## config.mk

```make
export PLATFORM = asap7
export DESIGN_NAME = fetch_unit
export DESIGN_NICKNAME = d
export VERILOG_FILES = /design/src/rtl/fetch_unit.sv
export SDC_FILE = /design/constraint.sdc
export NUM_CORES = 1
export LEC_CHECK = 0
export BUFFER_PORTS_ARGS = -buffer_cell BUFx2_ASAP7_75t_R
export CAP_MARGIN = 20
export CORE_UTILIZATION = 55
export CORNER = TC
export CTS_BUF_LIST = BUFx4_ASAP7_75t_R BUFx8_ASAP7_75t_R
export DETAILED_ROUTE_END_ITERATION = 10
export PLACE_DENSITY = 0.8
export SETUP_SLACK_MARGIN = 5.0
export SLEW_MARGIN = 10
export SYNTH_ARGS = -nofsm -noshare
export SYNTH_HDL_FRONTEND = slang
export SYNTH_SLANG_ARGS = --single-unit
```

## constraint.sdc

```tcl
# times in ps, capacitances in fF
create_clock -name clk -period 445 [get_ports clk]
set_input_delay 89 -clock clk [delete_from_list [all_inputs] [get_ports clk]]
set_output_delay 89 -clock clk [all_outputs]
set_load 1 [all_outputs]
```

## src/rtl/fetch_unit.sv

```systemverilog
// Instruction fetch stage: owns the PC, reads the combinational instruction memory,
// and buffers {instr, pc} pairs in a small circular queue toward decode.
module fetch_unit #(
    parameter int          DEPTH    = 2,
    parameter int          AW       = 6,
    parameter logic [31:0] RESET_PC = 32'h0000_0000
) (
    input  logic          clk,
    input  logic          reset,
    output logic [AW-1:0] imem_a,
    input  logic [31:0]   imem_rd,
    input  logic          redirect_valid,
    input  logic [31:0]   redirect_pc,
    output logic          instr_valid,
    input  logic          instr_ready,
    output logic [31:0]   instr,
    output logic [31:0]   instr_pc,
    output logic [31:0]   instr_pc_plus4
);

    localparam int             IW      = $clog2(DEPTH);
    localparam int             PW      = IW + 1;
    localparam logic [PW-1:0]  DEPTH_C = PW'(DEPTH);
    localparam logic [PW-1:0]  ONE_C   = PW'(1);

    logic [31:0]   pc_q, pc_d;
    logic [PW-1:0] rd_ptr_q, rd_ptr_d;
    logic [PW-1:0] wr_ptr_q, wr_ptr_d;
    logic [PW-1:0] count_q, count_d;

    logic [31:0]   ent_instr_q [DEPTH];
    logic [31:0]   ent_pc_q    [DEPTH];

    logic             pop;
    logic             push;
    logic [DEPTH-1:0] wr_en;
    logic [IW-1:0]    rd_idx;
    logic [IW-1:0]    wr_idx;

    assign rd_idx = rd_ptr_q[IW-1:0];
    assign wr_idx = wr_ptr_q[IW-1:0];

    assign instr_valid = (count_q != '0);
    assign pop         = instr_valid && instr_ready;
    // A full queue can still accept a word when the head leaves in the same cycle.
    assign push        = !redirect_valid && ((count_q < DEPTH_C) || pop);

    always_comb begin
        pc_d     = pc_q;
        rd_ptr_d = rd_ptr_q;
        wr_ptr_d = wr_ptr_q;
        count_d  = count_q;
        if (redirect_valid) begin
            pc_d     = {redirect_pc[31:2], 2'b00};
            rd_ptr_d = '0;
            wr_ptr_d = '0;
            count_d  = '0;
        end else begin
            if (push) begin
                pc_d     = pc_q + 32'd4;
                wr_ptr_d = wr_ptr_q + ONE_C;
            end
            if (pop) begin
                rd_ptr_d = rd_ptr_q + ONE_C;
            end
            count_d = count_q + PW'(push) - PW'(pop);
        end
    end

    always_ff @(posedge clk) begin
        if (!reset) begin
            pc_q     <= RESET_PC;
            rd_ptr_q <= '0;
            wr_ptr_q <= '0;
            count_q  <= '0;
        end else begin
            pc_q     <= pc_d;
            rd_ptr_q <= rd_ptr_d;
            wr_ptr_q <= wr_ptr_d;
            count_q  <= count_d;
        end
    end

    for (genvar gi = 0; gi < DEPTH; gi++) begin : g_wr_en
        assign wr_en[gi] = push && (wr_idx == IW'(gi));
    end

    always_ff @(posedge clk) begin
        if (!reset) begin
            for (int i = 0; i < DEPTH; i++) begin
                ent_instr_q[i] <= '0;
                ent_pc_q[i]    <= '0;
            end
        end else begin
            for (int i = 0; i < DEPTH; i++) begin
                if (wr_en[i]) begin
                    ent_instr_q[i] <= imem_rd;
                    ent_pc_q[i]    <= pc_q;
                end
            end
        end
    end

    assign imem_a         = pc_q[AW+1:2];
    assign instr          = ent_instr_q[rd_idx];
    assign instr_pc       = ent_pc_q[rd_idx];
    assign instr_pc_plus4 = instr_pc + 32'd4;

endmodule
```

==> results of run 1 <==
-- metrics by stage --
stage	util	hold slack, ps	worst slack (ps)
2_1_floorplan	-	50.3	37.6
3_3_place_gp	0.617	51.7	-11.0
3_5_place_dp	0.617	52.2	-13.6
4_1_cts	0.644	38.4	-81.6
5_1_grt	0.647	34.9	-94.8
6_report	0.647	40.8	-81.5
-- how the worst min path moves through the flow --
| stage | slack (ps) | cells past startpoint | end | start |
|---|---|---|---|---|
| 2_1_floorplan | 50 | 1 | ent_pc_q[0][8] | ent_pc_q[0][8] |
| 3_3_place_gp | 52 | 1 | ent_pc_q[0][27] | ent_pc_q[0][27] |
| 3_5_place_dp | 52 | 1 | ent_pc_q[0][27] | ent_pc_q[0][27] |
| 4_1_cts | 38 | 2 | pc_q[2] | redirect_pc[2] |
| 5_1_grt | 35 | 2 | pc_q[2] | redirect_pc[2] |
| 6_report | 41 | 2 | pc_q[19] | redirect_pc[19] |
-- registers in the layout, summed over array words and instances, names as in the netlist, named ones only --
register / flops
ent_pc_q: 60
rd_ptr_q: 1
count_q: 2
wr_ptr_q: 1
ent_instr_q: 64
pc_q: 30
-- power groups by stage --
stage               logic (mW)  registers (mW)  clock network [mW]
floorplan                0.126           0.485                   0
global placement         0.166           0.489                   0
detailed placement       0.168           0.490                   0
CTS                      0.170           0.475               0.317
global route             0.178           0.476               0.330
finish                   0.170           0.475               0.315
-- routing by layer --
layer	up-vias	wire, um	GRT usage
M1	3409	-	-
M4	108	241	0.0283
M6	0	0	0
M7	-	0	0
M5	0	80	0.0283
M2	4673	939	0.249
M3	537	1150	0.200
-- placed cells by master, fill, tap and decap left out, drive strengths merged, types with 11 or more instances in the layout --
| master | synthesis | layout |
|---|---|---|
| BUF | 88 | 238 |
| DFFHQN | 159 | 159 |
| NAND2 | 102 | 102 |
| OA211 | 86 | 86 |
| AND2 | 80 | 80 |
| INV | 53 | 63 |
| AOI21 | 44 | 44 |
| OR3 | 44 | 44 |
| OAI22 | 35 | 35 |
| OA21 | 34 | 34 |
| XNOR2 | 28 | 28 |
| AO21 | 24 | 24 |
| OR4 | 22 | 22 |
| OR2 | 15 | 15 |
| AO22 | 15 | 15 |
| NOR2 | 11 | 11 |
-- logic make-up (layout without fill, tap and decap cells) --
group,after synthesis,in the layout,synth area share
AO/OA/AOI/OAI,268,268,0.267
XOR/XNOR,34,34,0.0466
buffers and inverters,141,303,0.0757
flip-flops,159,159,0.391
other,1,4,0.000369
AND/OR/NAND/NOR,290,290,0.219
-- repair_timing --
item                                    4_1_cts  5_1_grt
pin swaps                                    16       11
cloned                                        0        1
resized for setup                            28        7
setup buffers                                 6        2
endpoints found under the setup margin       27       24
-- worst max-delay path, delay by kind of cell (launching register included) --
kind | cells | cell delay (ps)
AND/OR/NAND/NOR | 4 | 157
flip-flops | 1 | 80
buffers and inverters | 3 | 74
XOR/XNOR | 1 | 24
AO/OA/AOI/OAI | 1 | 20
-- area by class of cell --
type / count / area, um^2
repair buffers: 218 / 18.1
well taps: 108 / 3.15
tie cells: 4 / 0.175
fillers: 1135 / 75.3
clock buffers: 20 / 3.28
flip-flops and latches: 159 / 46.4
multi-input cells: 592 / 63.2
inverters: 53 / 2.35
clock inverters: 12 / 1.44
==> run_results.csv, run 1 <==
group,metric,value,unit
detailed_routing,totalWireLength,2420,um
grt,grt_max_degree,53,
setup_path,reg2reg_depth,6,
logic_synthesis,yosysMostFrequentCell,"DFFHQNx1",
clocking,clockBufferDepth,2,
final_layout,finalNonFillerCells,1166,
final_layout,drive_gt1_frac,0.481,
placement,dpl.cell_count,1125,
pwr,p_switching,263,uW
clocking,cts_hold_buf,0,
timing,final.setup.worst_slack,-81.5,ps
placement,routabilityCongestion,0.559,
placement,hpwl,1760,um
grt,grt_pass1_vias,7991,
grt,grt_remaining_overflow,0,
die,die_h,16.7,um
timing,min_period_over_period,1.18,
timing,tns,-1311,ps
logic_synthesis,ys_seq_area_frac,0.391,
logic_synthesis,netlist_top_cells_count,"DFFHQNx1 (159), NAND2x1 (102), OA211x2 (86), BUFx2 (84), AND2x2 (80)",
die,die-area,278,um^2
setup_path,path_max_fanout,8,
logic_synthesis,synthFlopType,"DFFHQNx1",
timing,relSlewSlack,0.432,
logic_synthesis,synthCells,893,
pwr,power_density,6960,mW/mm^2
timing,hold_violations,0,
die,die_w,16.7,um
clocking,htree_levels,4,
timing,skew,5.62,ps
setup_path,r2r_setup_slack,107,ps
final_layout,syn_to_final_growth,16.4,%
logic_synthesis,yosysWarningCount,1,
pwr,power.leakage,130,nW
setup_path,cp-end-kind,"output port",
run,cap_violations,0,
logic_synthesis,post_synth_num_cell_types,32,
pwr,irDropWorstVdd,2.71,mV
clocking,clkTransAtPathRegs,18,ps
setup_path,r2r_start,"pc_q[5]",
detailed_routing,drtIter0Drc,228,
setup_path,crit_top_cell,"BUFx6f",
run_status,violations,"negative setup slack",
setup_path,critPathRequiredTime,356,ps
detailed_routing,wl_per_cell,2.07,um
final_layout,nNetsFinal,1113,
setup_path,start_kind,"flip-flop",
detailed_routing,avgViaCountPerCell,7.48,
placement,port_buffers,164,
placement,place_area,132,um^2
logic_synthesis,yosys-top-cells-area,"DFFHQNx1 (39%), OA211x2 (8.5%), NAND2x1 (7.5%), AND2x2 (5.9%), BUFx2 (5.2%)",
grt,grt_pass1_wl,3820,um
logic_synthesis,synth-seq-cells,159,
die,core_region_area,213,um^2
timing,min_period,526,ps
setup_path,crit_type,"flip-flop to output port",
pwr,power.share.sequential,0.495,
pwr,swShare,0.274,
timing,rsz0062_at_grt,"true",
die,num_rows,54,
pwr,p_total,960,uW
setup_path,path_cells,"BUFx6f > OR4x1 > OA21x2 > OR5x1 > OR3x2 > BUFx6f > OR3x1 > XNOR2x1 > BUFx3",
logic_synthesis,netlist_area,119,um^2
logic_synthesis,synth_top_area_share,0.391,
logic_synthesis,async_flop_share,0,
clocking,cts_made_buffers,17,
die,io_pins,171,
detailed_routing,ant_nets,0,
setup_path,crit_path_max_incr_delay,80,ps
setup_path,timing.rr.end,"pc_q[25]",
setup_path,cp-endpoint,"instr_pc_plus4[24]",
detailed_routing,via_count,8727,
detailed_routing,drt_pass1_iterations,4,
die,initial_core_util,0.556,
timing,fmax,1900,MHz
pwr,comb_power_share,0.177,
setup_path,worst_ep_arrival_time,437,ps
timing,finalSetupViolCount,23,
final_layout,antennaDiodeCount,0,
clocking,cts_tree,"built",
clocking,cts-root-buf,"BUFx4",
pwr,p_int,697,uW
final_layout,design_area,138,um^2
logic_synthesis,synth_area_leader_cell,"DFFHQNx1",
timing,slew_violations,0,
clocking,cts.sinks,159,
pwr,p_clk_frac,0.328,
logic_synthesis,post_synth.cell_area_avg,0.133,um^2
clocking,insertion_delay,79,ps
detailed_routing,drc,0,
hold_path,min-delay-path-class,"input pin to flip-flop",
grt,grt_util_all_layers,0.103,
setup_path,critPathSlowestCell,"DFFHQNx2",
run_status,status,"complete, but fails checks",
timing,worst_slew_pin_slew,182,ps
Power figures use the tool's default switching activity.
==> run 2, diff against run 1 <==
- PLACE_DENSITY: 0.8 -> 0.83
- clock period: 445 -> 540 ps (I/O delays scaled with it)
==> run_results.csv, run 2 (same netlist as run 1, synthesis figures left out) <==
group,metric,value,unit
setup_path,reg2reg_depth,5,
setup_path,cp-end-kind,"output port",
grt,grt_pass1_wl,3830,um
timing,skew,6.47,ps
grt,grt_util_all_layers,0.104,
grt,grt_remaining_overflow,0,
placement,routabilityCongestion,0.548,
timing,worst_slew_pin_slew,200,ps
clocking,cts_made_buffers,17,
die,die-area,278,um^2
final_layout,syn_to_final_growth,14.5,%
setup_path,start_kind,"flip-flop",
detailed_routing,avgViaCountPerCell,7.52,
final_layout,fin_util,0.636,
hold_path,min-delay-path-class,"flip-flop to flip-flop",
clocking,cts.sinks,159,
setup_path,r2r_setup_slack,184,ps
pwr,power.leakage,125,nW
detailed_routing,ant_nets,0,
final_layout,layout_commonest_cell,"DFFHQNx1",
final_layout,largest_reg_flops,64,
final_layout,drive_gt1_frac,0.468,
die,die_h,16.7,um
detailed_routing,wl_m2,926,um
timing,min_period,544,ps
detailed_routing,drt_pass1_iterations,4,
placement,hpwl,1680,um
die,io_pins,171,
run_status,violations,"negative setup slack",
die,num_rows,54,
setup_path,crit_type,"flip-flop to output port",
setup_path,cp-endpoint,"instr_pc_plus4[26]",
placement,port_buffers,164,
timing,hold_violations,0,
pwr,irDropWorstVdd,1.86,mV
detailed_routing,wl_m3,1180,um
run,cap_violations,0,
clocking,clkTransAtPathRegs,21,ps
final_layout,final_cell_mix,"DFFHQNx1 (158), BUFx2 (149), NAND2x1 (102), OA211x2 (86), AND2x2 (79)",
hold_path,hold_path.startpoint,"pc_q[31]",
timing,fmax,1840,MHz
timing,relSlewSlack,0.376,
timing,rsz0062_at_grt,"true",
timing,tns,-6.20,ps
setup_path,timing.rr.end,"ent_instr_q[1][2]",
final_layout,nNetsFinal,1089,
detailed_routing,drc,0,
detailed_routing,via_count,8588,
grt,grt_max_degree,122,
run_status,status,"complete, but fails checks",
grt,grt_pass1_vias,7818,
timing,min_period_over_period,1.01,
detailed_routing,drtIter0Drc,189,
final_layout,regMostFlops,"ent_instr_q",
die,core_region_area,213,um^2
clocking,cts-root-buf,"BUFx4",
setup_path,r2r_start,"count_q[1]",
clocking,cts_hold_buf,0,
clocking,htree_levels,4,
setup_path,critPathRequiredTime,432,ps
setup_path,worst_ep_arrival_time,436,ps
clocking,cts_tree,"built",
die,die_w,16.7,um
detailed_routing,wl_per_cell,2.12,um
timing,slew_violations,0,
die,initial_core_util,0.556,
clocking,insertion_delay,80,ps
final_layout,antennaDiodeCount,0,
clocking,clockBufferDepth,2,
detailed_routing,totalWireLength,2430,um
timing,final.setup.worst_slack,-3.82,ps
setup_path,path_max_fanout,7,
final_layout,reg_top3,"ent_instr_q (64), ent_pc_q (60), pc_q (30)",
pwr,power_density,5870,mW/mm^2
timing,finalSetupViolCount,2,
detailed_routing,routed-wl-m4,247,um
-- run 2: through the flow --
| step | total power, mW | hold slack (ps) | instances | worst slack, ps | cell area [um^2] |
|---|---|---|---|---|---|
| 6_report | 0.797 | 49.3 | 1142 | -3.82 | 136 |
| 3_5_place_dp | 0.538 | 52.0 | 1093 | 31.3 | 129 |
| 3_3_place_gp | 0.537 | 51.6 | 1093 | 35.9 | 129 |
| 4_1_cts | 0.798 | 50.2 | 1141 | -1.40 | 135 |
| 2_1_floorplan | 0.503 | 50.3 | 896 | 114 | 119 |
| 5_1_grt | 0.817 | 52.0 | 1142 | -13.6 | 136 |
-- run 2: layout make-up --
type,instances,area [um^2]
Clock inverter,13,1.71
Fill cell,1085,77.6
Timing Repair Buffer,193,15.4
Clock buffer,19,3.18
Tap cell,108,3.15
Inverter,53,2.36
Sequential cell,159,46.4
Tie cell,4,0.175
Multi-Input combinational cell,593,63.4
-- run 2: timing repair --
item / in CTS / in global routing
setup endpoints to repair: 14 / 15
gates cloned: 2 / 0
pin swaps: 18 / 7
gates resized for setup: 20 / 5
setup buffers: 14 / 1
-- run 2: how the worst min path moves through the flow --
stage	depth (start not counted)	slack (ps)	to
after floorplan	1	50	ent_pc_q[0][8]
after global placement	1	52	ent_pc_q[0][27]
after detailed placement	1	52	ent_pc_q[0][27]
after CTS	1	50	ent_pc_q[0][31]
after global routing	1	52	ent_pc_q[0][31]
final	1	49	ent_pc_q[0][31]
-- run 2: critical path: stages (launching register included) --
cell and delay, ps:
DFFHQNx2 62, BUFx6f 27, BUFx6f 21, OR3x1 29, OA21x2 20, OR4x1 48, OR3x2 51, OR4x1 47
XNOR2x2 32, BUFx3 16
-- run 2: power breakdown --
| group | switching [mW] | internal, mW | total, mW |
|---|---|---|---|
| clock | 0.142 | 0.126 | 0.269 |
| combinational | 0.0628 | 0.0743 | 0.137 |
| sequential | 0.0193 | 0.372 | 0.391 |
-- run 2: layer usage --
layer | GRT usage | vias up | part of all wire
M7 | 0 | - | 0
M6 | 0 | 0 | 0
M5 | 0.0269 | 0 | 0.030
M4 | 0.0300 | 102 | 0.10
M3 | 0.205 | 511 | 0.49
M2 | 0.244 | 4613 | 0.38
M1 | - | 3362 | -
==> run 3, diff against run 2 <==
- ABC_AREA: unset -> 1
- PLACE_DENSITY: 0.83 -> 0.82
- clock period: 540 -> 585 ps (I/O delays scaled with it)
==> run_results.csv, run 3 <==
group,metric,value,unit
die,die_w,17.9,um
grt,grt_remaining_overflow,0,
detailed_routing,via_count,9876,
clocking,cts_made_buffers,17,
pwr,power_density,4620,mW/mm^2
logic_synthesis,yosys-top-cells-area,"DFFHQNx1 (33%), OAI21x1 (12%), NOR2x1 (7.7%), OR3x1 (7.7%), NAND2x1 (5.8%)",
final_layout,drive_gt1_frac,0.280,
detailed_routing,totalWireLength,2730,um
placement,port_buffers,164,
die,initial_core_util,0.562,
timing,min_period,559,ps
final_layout,largest_reg_flops,64,
pwr,swShare,0.296,
detailed_routing,wl_per_cell,1.94,um
setup_path,start_kind,"flip-flop",
detailed_routing,ant_nets,0,
setup_path,crit_path_max_incr_delay,109,ps
timing,skew,5.75,ps
run_status,status,"completed",
timing,fmax,1790,MHz
placement,routabilityCongestion,0.585,
timing,rsz0062_at_grt,"false",
logic_synthesis,synth-seq-cells,159,
final_layout,finalNonFillerCells,1403,
setup_path,cp-end-kind,"output port",
clocking,clockBufferDepth,2,
logic_synthesis,netlist_area,140,um^2
final_layout,layout_commonest_cell,"BUFx2",
logic_synthesis,post_synth_num_cell_types,35,
die,num_rows,58,
setup_path,critPathRequiredTime,468,ps
final_layout,syn_to_final_growth,9.73,%
timing,hold_violations,0,
pwr,irDropWorstVdd,2.09,mV
grt,grt_pass1_wl,4350,um
setup_path,critPathSlowestCell,"DFFHQNx3",
clocking,cts_hold_buf,0,
logic_synthesis,yosysWarningCount,1,
final_layout,nNetsFinal,1342,
pwr,p_clk_frac,0.359,
final_layout,antennaDiodeCount,0,
final_layout,seq_area,46.4,um^2
logic_synthesis,yosysMostFrequentCell,"DFFHQNx1",
timing,finalSetupViolCount,0,
detailed_routing,drt_pass1_iterations,4,
logic_synthesis,synthCells,1167,
final_layout,regMostFlops,"ent_instr_q",
logic_synthesis,netlist_top_cells_count,"DFFHQNx1 (159), INVx1 (143), OAI21x1 (142), NOR2x1 (123), OR3x1 (123)",
detailed_routing,avgViaCountPerCell,7.04,
setup_path,worst_ep_arrival_time,442,ps
die,core_region_area,249,um^2
pwr,p_int,499,uW
logic_synthesis,synthFlopType,"DFFHQNx1",
timing,worst_slew_pin_slew,171,ps
die,io_pins,171,
logic_synthesis,synth_area_leader_cell,"DFFHQNx1",
setup_path,path_max_fanout,20,
run,cap_violations,0,
logic_synthesis,synth_top_area_share,0.332,
logic_synthesis,post_synth.cell_area_avg,0.120,um^2
placement,dpl.cell_count,1370,
hold_path,min-delay-path-class,"flip-flop to flip-flop",
clocking,clkTransAtPathRegs,21,ps
pwr,p_switching,210,uW
timing,min_period_over_period,0.956,
final_layout,reg_top3,"ent_instr_q (64), ent_pc_q (60), pc_q (30)",
setup_path,crit_type,"flip-flop to output port",
grt,grt_pass1_vias,9287,
detailed_routing,drtIter0Drc,148,
clocking,cts.sinks,159,
placement,hpwl,2050,um
pwr,power.leakage,138,nW
final_layout,multiInputGateArea,77.0,um^2
final_layout,final_cell_mix,"BUFx2 (164), DFFHQNx1 (157), INVx1 (142), OAI21x1 (142)",
logic_synthesis,ys_seq_area_frac,0.332,
die,die-area,322,um^2
die,die_h,17.9,um
clocking,insertion_delay,80,ps
pwr,comb_power_share,0.144,
clocking,htree_levels,4,
final_layout,fillers,1321,
timing,slew_violations,0,
detailed_routing,drc,0,
setup_path,path_cells,"BUFx6f > AO21x1 > NAND2x2 > NOR2x1 > NAND2x1 > NOR2x2 > XOR2x2 > BUFx2",
timing,tns,0,ps
setup_path,worst-path-buf-inv,2,
timing,relSlewSlack,0.466,
grt,grt_max_degree,65,
clocking,cts-root-buf,"BUFx4",
grt,grt_util_all_layers,0.103,
logic_synthesis,async_flop_share,0,
pwr,power.share.sequential,0.497,
setup_path,path_delay_family,"flip-flops",
clocking,cts_tree,"built",
-- run 3: changes by cell type after synthesis, moves of 34 or more --
cell | previous run | this run
OAI22x1 | 35 | 1
OA211x2 | 86 | 2
OAI21x1 | 9 | 142
INVx1 | 52 | 143
NOR2x1 | 11 | 123
OR3x1 | 44 | 123
AND2x2 | 80 | 39
AO21x1 | 24 | 59
-- run 3: layout make-up --
| class | count | share of cell area |
|---|---|---|
| clock buffers | 18 | 0.0201 |
| repair buffers | 188 | 0.0948 |
| multi-input cells | 751 | 0.502 |
| clock inverters | 14 | 0.0128 |
| inverters | 153 | 0.0449 |
| flip-flops and latches | 159 | 0.303 |
| well taps | 116 | 0.0221 |
| tie cells | 4 | 0.00114 |
-- run 3: cells by family after synthesis --
kind of cell / Yosys count / synth area share
other: 1 / 0.000313
XOR/XNOR: 23 / 0.0264
buffers and inverters: 256 / 0.118
flip-flops: 159 / 0.332
AND/OR/NAND/NOR: 446 / 0.301
AO/OA/AOI/OAI: 282 / 0.223
-- run 3: worst paths after layout --
| path | to | slack (ps) | cells past startpoint | start |
|---|---|---|---|---|
| max | instr_pc_plus4[17] | 26 | 8 | flip-flop |
| min | ent_instr_q[0][2] | 51 | 1 | ent_instr_q[0][2] |
| max reg2reg | pc_q[30] | 270 | 8 | pc_q[2] |
| min reg2reg | ent_instr_q[0][2] | 51 | 1 | ent_instr_q[0][2] |
-- run 3: routing by layer --
metal / vias to the layer above / global-route usage / wire length (um)
M3: 609 / 0.204 / 1330
M6: 0 / 0 / 0
M4: 121 / 0.0284 / 285
M1: 3955 / - / -
M5: 0 / 0.0310 / 104
M7: - / 0 / 0
M2: 5191 / 0.238 / 1010
-- run 3: worst register-to-register path: stages (launching register included) --
cell and delay [ps]:
DFFHQNx1 73, NOR2x1 39, NAND2x1 31, NOR2x1 34, NAND2x1 37, NOR2x1 31
NAND2x1 25, AO21x1 24, OAI21x1 12
-- run 3: stage by stage --
stage	area [um^2]	hold WS (ps)	power, mW	utilization	setup slack [ps]
6_report	153	51.0	0.709	0.617	25.7
5_1_grt	153	52.0	0.726	0.617	10.0
4_1_cts	153	51.5	0.711	0.616	15.7
3_5_place_dp	148	51.6	0.467	0.596	105
3_3_place_gp	148	51.1	0.465	0.596	107
2_1_floorplan	140	49.9	0.443	-	195
-- run 3: power by group through the flow --
stage               combinational (mW)  clock [mW]  sequential (mW)
global route                     0.108       0.266            0.352
floorplan                       0.0837           0            0.360
global placement                 0.101           0            0.364
CTS                              0.103       0.256            0.352
detailed placement               0.102           0            0.364
finish                           0.102       0.254            0.352
-- run 3: repair_timing --
item	CTS	global route
setup buffers	0	1
gates resized for setup	0	1
endpoints found under the hold margin	0	0
setup endpoints to repair	0	37
